**config.mk**
```make
export PLATFORM = ihp-sg13g2
export DESIGN_NAME = led_pattern_gen
export DESIGN_NICKNAME = d
export VERILOG_FILES = /design/src/rtl/led_pattern_gen.sv
export SDC_FILE = /design/constraint.sdc
export NUM_CORES = 1
export LEC_CHECK = 0
export ABC_CLOCK_PERIOD_IN_PS = 1900
export BUFFER_PORTS_ARGS = -buffer_cell sg13g2_buf_2
export CAP_MARGIN = 20
export CORE_UTILIZATION = 30
export DETAILED_ROUTE_END_ITERATION = 8
export GPL_TIMING_DRIVEN = 0
export PLACE_DENSITY = 0.44
export SETUP_SLACK_MARGIN = 0.05
export SLEW_MARGIN = 20
export SYNTH_ARGS = -nofsm -noshare
export SYNTH_HDL_FRONTEND = slang
export SYNTH_SLANG_ARGS = --single-unit
```
**constraint.sdc**
```tcl
create_clock -name clk -period 1.9 [get_ports clk]
set_input_delay 0.38 -clock clk [delete_from_list [all_inputs] [get_ports clk]]
set_output_delay 0.38 -clock clk [all_outputs]
set_load 0.02 [all_outputs]
```
**src/rtl/led_pattern_gen.sv**
```systemverilog
// LED pattern generator: tick-enable prescaler driving four selectable patterns
// (blink, chase, bounce, binary count) on a registered LED bank.
module led_pattern_gen #(
    parameter int unsigned LED_W   = 16,
    parameter int unsigned DIV_MAX = 149999999,
    parameter int unsigned CNT_W   = 28
) (
    input  logic             clk,
    input  logic             rst_n,
    input  logic             en,
    input  logic [1:0]       mode,
    input  logic [1:0]       speed,
    output logic [LED_W-1:0] led,
    output logic             tick
);

    typedef enum logic [1:0] {
        ModeBlink  = 2'd0,
        ModeChase  = 2'd1,
        ModeBounce = 2'd2,
        ModeCount  = 2'd3
    } mode_e;

    typedef enum logic {
        DirLeft  = 1'b0,
        DirRight = 1'b1
    } dir_e;

    localparam logic [CNT_W-1:0] DIV_VAL = CNT_W'(DIV_MAX);
    localparam logic [CNT_W-1:0] CNT_ONE = CNT_W'(1);
    localparam logic [LED_W-1:0] LED_ONE = LED_W'(1);

    logic [CNT_W-1:0] r_cnt;
    logic [LED_W-1:0] r_led;
    logic             r_tick;
    mode_e            r_mode;
    dir_e             r_dir;

    logic [CNT_W-1:0] w_cnt;
    logic [LED_W-1:0] w_led;
    logic             w_tick;
    mode_e            w_mode;
    dir_e             w_dir;

    mode_e            w_mode_in;
    logic [CNT_W-1:0] w_reload;
    logic             w_onehot;
    logic [LED_W-1:0] w_init;
    logic [LED_W-1:0] w_step;
    dir_e             w_step_dir;

    assign w_mode_in = mode_e'(mode);
    assign w_reload  = DIV_VAL >> speed;
    assign w_onehot  = (r_led != '0) && ((r_led & (r_led - LED_ONE)) == '0);

    always_comb begin
        w_init = '0;
        unique case (w_mode_in)
            ModeChase,
            ModeBounce: w_init = LED_ONE;
            default:    w_init = '0;
        endcase
    end

    // Next pattern value for the currently registered mode; a corrupted
    // (non one-hot) chase/bounce pattern recovers to a single lit LED.
    always_comb begin
        w_step     = r_led;
        w_step_dir = r_dir;
        unique case (r_mode)
            ModeBlink: begin
                w_step = ~r_led;
            end
            ModeChase: begin
                if (!w_onehot) begin
                    w_step = LED_ONE;
                end else begin
                    w_step = {r_led[LED_W-2:0], r_led[LED_W-1]};
                end
            end
            ModeBounce: begin
                if (!w_onehot) begin
                    w_step = LED_ONE;
                end else if (r_dir == DirLeft && r_led[LED_W-1]) begin
                    w_step_dir = DirRight;
                    w_step     = r_led >> 1;
                end else if (r_dir == DirRight && r_led[0]) begin
                    w_step_dir = DirLeft;
                    w_step     = r_led << 1;
                end else if (r_dir == DirLeft) begin
                    w_step = r_led << 1;
                end else begin
                    w_step = r_led >> 1;
                end
            end
            ModeCount: begin
                w_step = r_led + LED_ONE;
            end
            default: begin
                w_step = r_led;
            end
        endcase
    end

    // Mode load wins over pause and over a tick due on the same edge.
    always_comb begin
        w_cnt  = r_cnt;
        w_led  = r_led;
        w_dir  = r_dir;
        w_tick = 1'b0;
        w_mode = w_mode_in;
        if (w_mode_in != r_mode) begin
            w_led = w_init;
            w_dir = DirLeft;
            w_cnt = w_reload;
        end else if (en) begin
            if (r_cnt != '0) begin
                w_cnt = r_cnt - CNT_ONE;
            end else begin
                w_cnt  = w_reload;
                w_tick = 1'b1;
                w_led  = w_step;
                w_dir  = w_step_dir;
            end
        end
    end

    // Reset load uses DIV_MAX directly, independent of speed.
    always_ff @(posedge clk or negedge rst_n) begin
        if (!rst_n) begin
            r_cnt  <= DIV_VAL;
            r_led  <= '0;
            r_tick <= 1'b0;
            r_mode <= ModeBlink;
            r_dir  <= DirLeft;
        end else begin
            r_cnt  <= w_cnt;
            r_led  <= w_led;
            r_tick <= w_tick;
            r_mode <= w_mode;
            r_dir  <= w_dir;
        end
    end

    assign led  = r_led;
    assign tick = r_tick;

endmodule
```
# Word level (Yosys, flattened, before mapping)
# Cells that the tools add are included.
[classes] n_eq_ne=7 order_cmp=0 n_div=0 mul=0 reduce_logical=14 addsub=3 muxes=23 n_shift=1 n_bitwise=3
[op_table] operator="16-bit two-way mux" n=8
[op_table] operator="28-bit two-way mux" n=3
[op_table] operator="16-bit case mux with 4 select lines" n=1
[op_table] operator="28-bit nonzero test" n=1
[op_table] operator="28-bit by 2-bit >> shifter with 28-bit output (first input constant)" n=1
[op_table] operator="28-bit by 1-bit subtractor with 28-bit output (second input constant)" n=1
[op_table] operator="16-bit by 1-bit adder with 16-bit output (second input constant)" n=1
[op_table] operator="16-bit AND" n=1
[op_table] operator="16-bit zero test" n=1
[op_table] operator="16-bit inverter" n=1
[op_table] operator="16-bit nonzero test" n=1
[op_table] operator="16-bit by 1-bit subtractor with 16-bit output (second input constant)" n=1
[op_table] operator="1-bit two-way mux" n=11
[op_table] operator="2-bit equality test (second input constant)" n=3
[op_table] operator="2-bit nonzero test" n=3
[op_table] operator="5-bit AND reduction" n=1
[op_table] operator="2-bit by 1-bit equality test with 1-bit output (second input constant)" n=2
[op_table] operator="1-bit logical AND" n=3
[op_table] operator="3-bit nonzero test" n=1
[op_table] operator="2-bit zero test" n=1
[op_table] operator="2-bit inequality test" n=1
[op_table] operator="2-bit inequality test (second input constant)" n=1
[op_table] operator="2-bit AND reduction" n=1
[op_table] operator="2-bit OR reduction" n=1
[op_table] operator="1-bit inverter" n=1
[word_totals] ram_bits=0 latchBits=0 n_memories=0 reg_bits=48 mem_bits_ro=0

# Depth between registers and ports, before layout
# Gate-level depths: netlist of run 1.
[depth] depth_word=9 ltp_mapped=12 mapped_depth_nobuf=7

# Worst setup path after synthesis of run 1
# OpenSTA, ideal clock, no wires.
[synth_path] kind="input port to flip-flop" from="in mode[0]" to="reg r_led[6] (netlist: led[6])" slack_ps=326 setup_ps=121 path_buffers=4 stages=11 arrival_time_ps=1453 path_cell_list="buf_1 > nand2b_1 > nor2b_1 > nand2_1 > buf_1 > nor3_2 > buf_8 > and3_2 > buf_8 > a22oi_1 > nand3_1"
[synth_between] elab_chain_len=3 word_cells_on_any_way=5 cone_classes="2 x eq/ne; 1 x mux; 2 x reduce/logical"
[synth_lines] item="start: declaration" line_no="11" text="input logic [1:0] mode,"
[synth_lines] item="2-bit inequality test *" line_no="112" text="if (w_mode_in != r_mode) begin"
[synth_lines] item="2-bit inequality test (no line) or 2-bit nonzero test (tied branches)"
[synth_lines] item="2-bit AND reduction (no line)"
[synth_lines] item="end signal: assignment" line_no="138" text="r_led <= w_led;"
[synth_lines] item="end: declaration" line_no="34" text="logic [LED_W-1:0] r_led;"
# Mark *: on every way between the ends. The rest lies on a longest branch, timed or not.
# A chain may end at the register's enable or synchronous reset.

# Final worst setup path of run 1
[layout_path] from="reg r_led[0] (netlist: led[0])" to="reg r_led[15] (netlist: led[15])"
[layout_between] elab_chain_len=9 word_cells_on_any_way=15 cone_classes="2 x add/sub; 8 x mux; 1 x bitwise; 4 x reduce/logical"
[layout_lines] item="16-bit by 1-bit subtractor with 16-bit output" line_no="54" text="assign w_onehot = (r_led != '0) && ((r_led & (r_led - LED_ONE)) == '0);"
[layout_lines] item="16-bit AND" line_no="54"
[layout_lines] item="16-bit zero test" line_no="54"
[layout_lines] item="1-bit logical AND" line_no="54"
[layout_lines] item="16-bit two-way mux, on equally long branches" line_no="82, 75"
[layout_lines] item="16-bit case mux with 4 select lines *" line_no="70" text="unique case (r_mode)"
[layout_lines] item="16-bit two-way mux *" line_no="117" text="if (r_cnt != '0) begin"
[layout_lines] item="16-bit two-way mux *" line_no="116" text="end else if (en) begin"
[layout_lines] item="16-bit two-way mux *" line_no="112"
# Mark *: on every way between the ends. The rest lies on a longest branch, timed or not. The select of a mux whose other input is x is not followed.

==> results.yml, run 1 <==
logic_synthesis:
  yosysMostFrequentCell: "nand2_1"
  synth_top_area_cell: "dfrbpq_1"
  synthTopCellsByArea: "dfrbpq_1, nand2_1, o21ai_1, a22oi_1, nor2_1"
  synth_top_flop_cell: "dfrbpq_1"
  ys_ff_latch: 48
  avgSynthCellArea_um2: 13.6
  yosys_warnings: 1
  synth_top_area_share_pct: 35.5
  synthesis.nets: 496
  synth_cells: 489
  synth.distinct_cells: 37
  syn_area_mm2: 0.00663
  synth_seq_area_share_pct: 35.5
  ys_top_cells_by_count: "nand2_1, dfrbpq_1, o21ai_1"
grt:
  first_global_vias: 3820
  grt_max_degree: 9
  grtUsageTotal_pct: 6.56
  grt_pass1_wl_um: 25400
  antenna_found_initial: 0
  gr-total-overflow: 0
layout:
  num_antenna_cells: 0
  syn_to_final_growth_pct: 16.4
  nFillCells: 1450
  multi_input_area_mm2: 0.00367
  regArea_mm2: 0.00236
  drive_gt1_share_pct: 15.7
  design_area_mm2: 0.00771
  utilization_pct: 36.2
  nets: 594
placement:
  dpl_cell_area_mm2: 0.00712
  port-buffer-count: 22
  place_ws_ps: -497
  gp_congestion: 0.451
  dp_hpwl_um: 12400
floorplan:
  die_area_mm2: 0.0337
  rows: 38
  die_height_um: 184
  die_w_um: 184
  coreArea_mm2: 0.0213
  ios: 24
  taps: 0
  initial_utilization_pct: 31.1
power_and_ir_drop:
  leakage_nw: 876
  power_per_cell_area_mw_per_mm2: 321
  irDropWorstVdd_mv: 5.79
sta:
  fin_ws_ps: 124
  post-route-min-period_ps: 1780
  worst-slew-pin-transition_ps: 279
  slew_violations: 0
  slew_headroom_pct: 88.9
  drv_fanout: 0
  fmax_mhz: 563
  finalSetupViolCount: 0
  holdWs_ps: 290
  fin_setup_tns_ps: 0
  skew_ps: 5.54
  fin_crit_sh_pct: 93.5
  final_hold_viol_count: 0
  rsz0062_at_grt: "yes"
setup_path:
  cp.required_ps: 1930
  start_kind: "flip-flop"
  cp.arrival_ps: 1810
  cp-end-kind: "flip-flop"
  r2r_slack_ps: 120
  crit_type: "reg -> reg"
  crit_path_max_fanout: 8
route:
  wl_um: 16100
  vias_per_cell: 6.39
  ant_nets: 0
  drtPass1Iterations: 4
  vias: 3740
  remaining_drc_errors: 0
  drt-initial-drc-count: 186
  wl_per_cell_um: 27.5
min_path:
  worstHoldPathType: "reg -> reg"
clocking:
  cts.sinks: 48
  clock_latency_ps: 180
  clockBufferDepth: 2
  cts_tree: "built"
  path_clk_slew_ps: 30
  cts_buffers: 9
  cts-root-buf: "buf_8"
  htreeDepth: 3
status:
  status: "complete, no violations"
job:
  maxCapViolations: 0
power by group:
| group | total, mW | internal (mW) | switching [mW] |
|---|---|---|---|
| clock network | 0.624 | 0.349 | 0.274 |
| logic | 0.364 | 0.151 | 0.213 |
| registers | 1.49 | 1.45 | 0.0426 |
| total | 2.48 | 1.95 | 0.530 |
layout make-up:
class | count | area share (%)
inverters | 22 | 1.55
repair buffers | 87 | 10.5
multi-input cells | 370 | 47.5
clock buffers | 9 | 2.75
plain buffers | 49 | 7.11
flip-flops and latches | 48 | 30.6
routing by layer:
layer	routed length, um	up-vias	GRT usage (%)
Metal2	7910	1756	14.8
Metal4	183	0	0
Metal1	-	1934	-
Metal5	0	-	0
Metal3	8010	50	11.7
logic make-up (layout without fill, tap and decap cells):
kind of cell	count (synthesis)	in the layout	synth area share, %
and+or+nand+nor	237	237	33.2
AOI/OAI and AO/OA	113	113	17.1
buffers and inverters	71	167	9.53
DFF	48	48	35.5
xor gates and xnor gates	15	15	3.29
muxes	5	5	1.37
timing repair:
| action | 4_1_cts | 5_1_grt |
|---|---|---|
| gates resized for setup | 18 | 27 |
| hold buffers | 0 | 0 |
| setup buffers | 8 | 17 |
| pin swaps | 4 | 17 |
| setup endpoints to repair | 32 | 28 |
cells in the final DEF, fill, tap and decap left out, types with 6 or more instances in the layout:
| master | count |
|---|---|
| buf_8 | 23 |
| nor2_1 | 36 |
| nand2b_1 | 6 |
| and2_1 | 10 |
| buf_4 | 10 |
| or2_1 | 6 |
| nand4_1 | 13 |
| a21oi_1 | 23 |
| xor2_1 | 7 |
| buf_1 | 75 |
| xnor2_1 | 8 |
| o21ai_1 | 48 |
| dfrbpq_1 | 44 |
| and4_1 | 8 |
| nor3_1 | 15 |
| nand3_1 | 25 |
| a22oi_1 | 28 |
| buf_2 | 37 |
| or3_1 | 6 |
| nand2_1 | 71 |
| or4_1 | 8 |
| nor2b_1 | 10 |
| inv_1 | 22 |
flip-flops by register name (all words and copies together) (netlist names):
register	flops
r_cnt	28
led	16
r_mode	2
r_dir	1
tick	1
critical path, stage by stage (launching register included):
cell      delay (ps)
dfrbpq_1         180
buf_1            120
or4_1            300
nor4_2           180
o21ai_1           70
a221oi_1         170
buf_2            150
and3_2           160
buf_8             80
buf_8             80
a22oi_1           60
o21ai_1           80
stage by stage:
step                std cells  power (mW)
finish                    585        2.48
global placement          511        1.81
detailed placement        551        1.83
global route              585        2.59
CTS                       568        2.48
floorplan                 489        1.71
final timing paths:
check / from / endpoint / depth (start not counted)
max reg2reg: led[0] / led[15] / 11
min: r_cnt[14] / r_cnt[14] / 2
min in group asynchronous: rst_n / led[5] / 2
max in group asynchronous: rst_n / r_cnt[27] / 5
min reg2reg: r_cnt[14] / r_cnt[14] / 2
max: led[0] / led[15] / 11
No activity file was read; power rests on OpenSTA's default activity.
==> run 2: changes to the inputs <==
ABC_CLOCK_PERIOD_IN_PS = 1560   (was 1900)
GPL_ROUTABILITY_DRIVEN = 0   (was unset)
PLACE_DENSITY = 0.46   (was 0.44)
clock period = 1.56 ns   (was 1.9 ns; I/O delays follow)
==> results.yml, run 2 (synthesized netlist as in run 1, its figures left out) <==
status:
  status: "finished with violations"
  violations: "setup timing"
sta:
  slew_violations: 0
  slew_headroom_pct: 88.5
  drv_fanout: 0
  worst-slew-pin-transition_ps: 288
  rsz0062_at_grt: "yes"
  fin_ws_ps: -251
  fmax_mhz: 552
  post-route-min-period_ps: 1810
  final_hold_viol_count: 0
  fin_crit_sh_pct: 116
  holdWs_ps: 228
  finalSetupViolCount: 41
  fin_setup_tns_ps: -6860
  skew_ps: 5.89
power_and_ir_drop:
  switchingPower_mw: 0.688
  p_int_mw: 2.48
  leakage_nw: 833
  power_per_cell_area_mw_per_mm2: 358
  p_sw_share_pct: 21.7
  clkPwrFrac_pct: 26.3
  irDropWorstVdd_mv: 7.06
  p_comb_share_pct: 16.5
  p_seq_share_pct: 57.2
layout:
  layout_common_cells: "buf_1, nand2_1, buf_2"
  utilization_pct: 41.6
  nFillCells: 1370
  num_antenna_cells: 0
  multi_input_area_mm2: 0.00378
  drive_gt1_share_pct: 24.6
  design_area_mm2: 0.00885
  largest_reg_flops: 28
  regMostFlops: "r_cnt"
  layout_commonest_cell: "buf_1"
  nets: 639
  syn_to_final_growth_pct: 33.6
  regArea_mm2: 0.00236
clocking:
  clockBufferDepth: 2
  cts_buffers: 9
  cts_tree: "built"
  htreeDepth: 3
  cts.sinks: 48
  clock_latency_ps: 180
  cts-root-buf: "buf_8"
  path_clk_slew_ps: 30
  hold_buffers: 0
grt:
  grt_max_degree: 9
  antenna_found_initial: 0
  first_global_vias: 4062
  grt_pass1_wl_um: 26400
  gr-total-overflow: 0
  grtUsageTotal_pct: 6.79
setup_path:
  cp-end-kind: "flip-flop"
  slowest_delay_ps: 180
  crit_path_max_fanout: 8
  critPathTopFamily: "buffers and inverters"
  crit_type: "reg -> reg"
  start_kind: "flip-flop"
  cp.arrival_ps: 1860
  critPathBufInv: 10
  cp.required_ps: 1610
  critical-path-slowest-cell: "dfrbpq_2"
  path_cells: "and4_1, buf_8, nand3_1, buf_4, buf_8, buf_16, nor4_2, buf_1, buf_2, a21o_2, buf_8, buf_16, buf_16, buf_2, o21ai_1, a22oi_1"
placement:
  port-buffer-count: 22
  dpl_cell_area_mm2: 0.00713
  place_ws_ps: -724
  dp_hpwl_um: 12200
floorplan:
  rows: 38
  die_w_um: 184
  taps: 0
  coreArea_mm2: 0.0213
  initial_utilization_pct: 31.1
  ios: 24
  die_area_mm2: 0.0337
  die_height_um: 184
route:
  drtPass1Iterations: 4
  ant_nets: 0
  wl_um: 16900
  vias: 3992
  remaining_drc_errors: 0
  wl_per_cell_um: 26.5
  vias_per_cell: 6.27
  drt-initial-drc-count: 190
job:
  maxCapViolations: 0
min_path:
  worstHoldPathType: "in -> reg"
==> run 2: cell count changes in the layout (fill, tap and decap cells not counted), moves of 7 or more <==
cell | before | now
nand2_2 | 1 | 19
buf_16 | 0 | 13
buf_8 | 23 | 30
buf_2 | 37 | 52
nand2_1 | 71 | 53
buf_1 | 75 | 91
==> run 2: stage by stage <==
step	instances	power [mW]
after global routing	637	3.29
after CTS	622	3.16
after floorplan	489	2.08
final	637	3.17
after global placement	511	2.21
after detailed placement	550	2.23
==> run 2: path summary, 6_finish.rpt <==
check / endpoint / cells after the start / slack (ps) / from
max in group asynchronous: r_cnt[1] / 4 / 400 / rst_n
min in group asynchronous: r_mode[1] / 1 / 320 / rst_n
min: r_mode[0] / 1 / 230 / mode[0]
max reg2reg: r_cnt[4] / 16 / -250 / r_cnt[3]
min reg2reg: r_cnt[14] / 2 / 290 / r_cnt[14]
max: r_cnt[4] / 16 / -250 / r_cnt[3]
==> run 2: what timing repair did <==
action,CTS,global route
gates resized for setup,80,55
setup endpoints to repair,39,42
pin swaps,52,40
setup buffers,57,20
==> run 2: cell type report <==
cell class,instances,share of cell area (%)
Multi-Input combinational cell,370,42.7
Sequential cell,48,26.7
Timing Repair Buffer,133,19.7
Buffer,48,6.62
Clock buffer,16,2.97
Inverter,22,1.35
==> run 2: power groups by stage <==
stage	sequential (mW)	combinational (mW)	clock (mW)
3_5_place_dp	1.83	0.398	0
5_1_grt	1.82	0.573	0.893
4_1_cts	1.81	0.495	0.847
6_report	1.82	0.523	0.833
3_3_place_gp	1.83	0.376	0
2_1_floorplan	1.82	0.263	0
==> run 2: metal layers <==
layer	track usage, %	wire (um)	vias to the layer above
Metal3	11.4	7900	102
Metal5	0	0	-
Metal1	-	-	2036
Metal4	0.213	758	0
Metal2	16.0	8250	1854
==> run 3: changes to the inputs <==
MAX_ROUTING_LAYER = Metal4   (was unset)
==> results.yml, run 3 (synthesized netlist as in run 1, its figures left out) <==
layout:
  num_antenna_cells: 0
  drive_gt1_share_pct: 24.5
  layout_commonest_cell: "buf_1"
  syn_to_final_growth_pct: 35.0
  layout_common_cells: "buf_1, nand2_1, buf_2"
  largest_reg_flops: 28
  design_area_mm2: 0.00894
  regMostFlops: "r_cnt"
  nets: 647
floorplan:
  taps: 0
  rows: 38
  die_height_um: 184
  die_area_mm2: 0.0337
  ios: 24
  initial_utilization_pct: 31.1
  coreArea_mm2: 0.0213
  die_w_um: 184
setup_path:
  path_cells: "and4_1, buf_8, nand3_1, buf_4, buf_8, buf_16, nor4_2, buf_1, buf_2, a21o_2, buf_8, buf_16, buf_16, buf_16, o21ai_1, a21o_1"
  slowest_delay_ps: 180
  cpMostUsedCell: "buf_16"
  cp-end-kind: "flip-flop"
  critPathTopFamily: "buffers and inverters"
  cp.required_ps: 1630
  cp.arrival_ps: 1870
  critPathBufInv: 10
  crit_type: "reg -> reg"
  start_kind: "flip-flop"
  critical-path-slowest-cell: "dfrbpq_2"
  crit_path_max_fanout: 8
clocking:
  cts.sinks: 48
  htreeDepth: 3
  cts_tree: "built"
  path_clk_slew_ps: 40
  clock_latency_ps: 180
  cts_buffers: 9
  cts-root-buf: "buf_8"
  clockBufferDepth: 2
route:
  drtPass1Iterations: 4
  wl_um: 17100
  ant_nets: 0
  wl_per_cell_um: 26.5
  remaining_drc_errors: 0
  vias: 4000
  vias_per_cell: 6.20
  drt-initial-drc-count: 228
sta:
  skew_ps: 6.45
  post-route-min-period_ps: 1800
  fin_crit_sh_pct: 116
  slew_violations: 0
  rsz0062_at_grt: "yes"
  final_hold_viol_count: 0
  slew_headroom_pct: 89.1
  drv_fanout: 0
  fin_ws_ps: -244
  worst-slew-pin-transition_ps: 272
  fmax_mhz: 554
  finalSetupViolCount: 41
placement:
  port-buffer-count: 22
  dp_hpwl_um: 12200
  dpl_cell_area_mm2: 0.00713
  place_ws_ps: -724
status:
  status: "finished with violations"
  violations: "setup timing"
grt:
  antenna_found_initial: 0
  first_global_vias: 4084
  grtUsageTotal_pct: 9.42
  gr-total-overflow: 0
  grt_max_degree: 9
  grt_pass1_wl_um: 26400
power_and_ir_drop:
  irDropWorstVdd_mv: 7.05
  power_per_cell_area_mw_per_mm2: 358
  switchingPower_mw: 0.694
  p_seq_share_pct: 56.8
  p_sw_share_pct: 21.7
  leakage_nw: 829
  clkPwrFrac_pct: 26.0
  p_comb_share_pct: 17.2
  p_int_mw: 2.50
job:
  maxCapViolations: 0
min_path:
  worstHoldPathType: "in -> reg"
-- run 3: worst reg2reg max path, stage by stage (launching register included) --
cell      delay [ps]
dfrbpq_2         180
and4_1           180
buf_8             80
nand3_1           80
buf_4             90
buf_8             70
buf_16            70
nor4_2           180
buf_1            110
buf_2             80
a21o_2           120
buf_8             80
buf_16            70
buf_16            60
buf_16            70
o21ai_1           50
a21o_1           120
-- run 3: layout make-up --
| class | instances | area, um2 |
|---|---|---|
| inverter | 22 | 120 |
| clock buffer | 16 | 263 |
| fill | 1371 | 12400 |
| multi-input combinational | 370 | 3780 |
| timing repair buffer | 141 | 1810 |
| sequential | 48 | 2360 |
| buffer | 48 | 611 |
-- run 3: through the flow --
step | TNS [ps] | util (%) | power [mW] | hold WS [ps] | cells
5_1_grt | -11420 | 42.0 | 3.32 | 209 | 645
6_report | -6780 | 42.0 | 3.20 | 231 | 645
3_3_place_gp | -7930 | 32.2 | 2.21 | 276 | 511
3_5_place_dp | -19190 | 33.5 | 2.23 | 287 | 550
2_1_floorplan | 0 | - | 2.08 | 262 | 489
4_1_cts | -3870 | 39.3 | 3.16 | 218 | 622
-- run 3: metal layers --
metal | part of all wire [%] | global-route usage (%) | vias to the layer above | wire length, um
Metal1 | - | - | 2053 | -
Metal2 | 50 | 16.0 | 1862 | 8570
Metal3 | 47 | 11.4 | 85 | 7960
Metal4 | 3.4 | 0.266 | 0 | 574
Metal5 | 0 | - | - | 0
-- run 3: what timing repair did --
action / CTS / global route
cloned: 0 / 0
setup endpoints to repair: 39 / 42
hold buffers: 0 / 0
pin swaps: 52 / 33
resized for setup: 80 / 60
setup buffers: 57 / 28
-- run 3: final timing paths --
check | cells past startpoint | slack, ps | endpoint | startpoint
min reg2reg | 2 | 290 | r_cnt[14] | r_cnt[14]
max in group asynchronous | 4 | 410 | r_cnt[27] | rst_n
max reg2reg | 16 | -240 | r_cnt[8] | r_cnt[3]
max | 16 | -240 | r_cnt[8] | r_cnt[3]
min in group asynchronous | 1 | 320 | r_mode[1] | rst_n
min | 1 | 230 | r_mode[0] | mode[0]
-- run 3: power by group through the flow --
stage | clock network (mW) | logic, mW | registers [mW]
2_1_floorplan | 0 | 0.263 | 1.82
3_3_place_gp | 0 | 0.376 | 1.83
3_5_place_dp | 0 | 0.398 | 1.83
4_1_cts | 0.847 | 0.495 | 1.81
5_1_grt | 0.894 | 0.601 | 1.83
6_report | 0.832 | 0.550 | 1.82
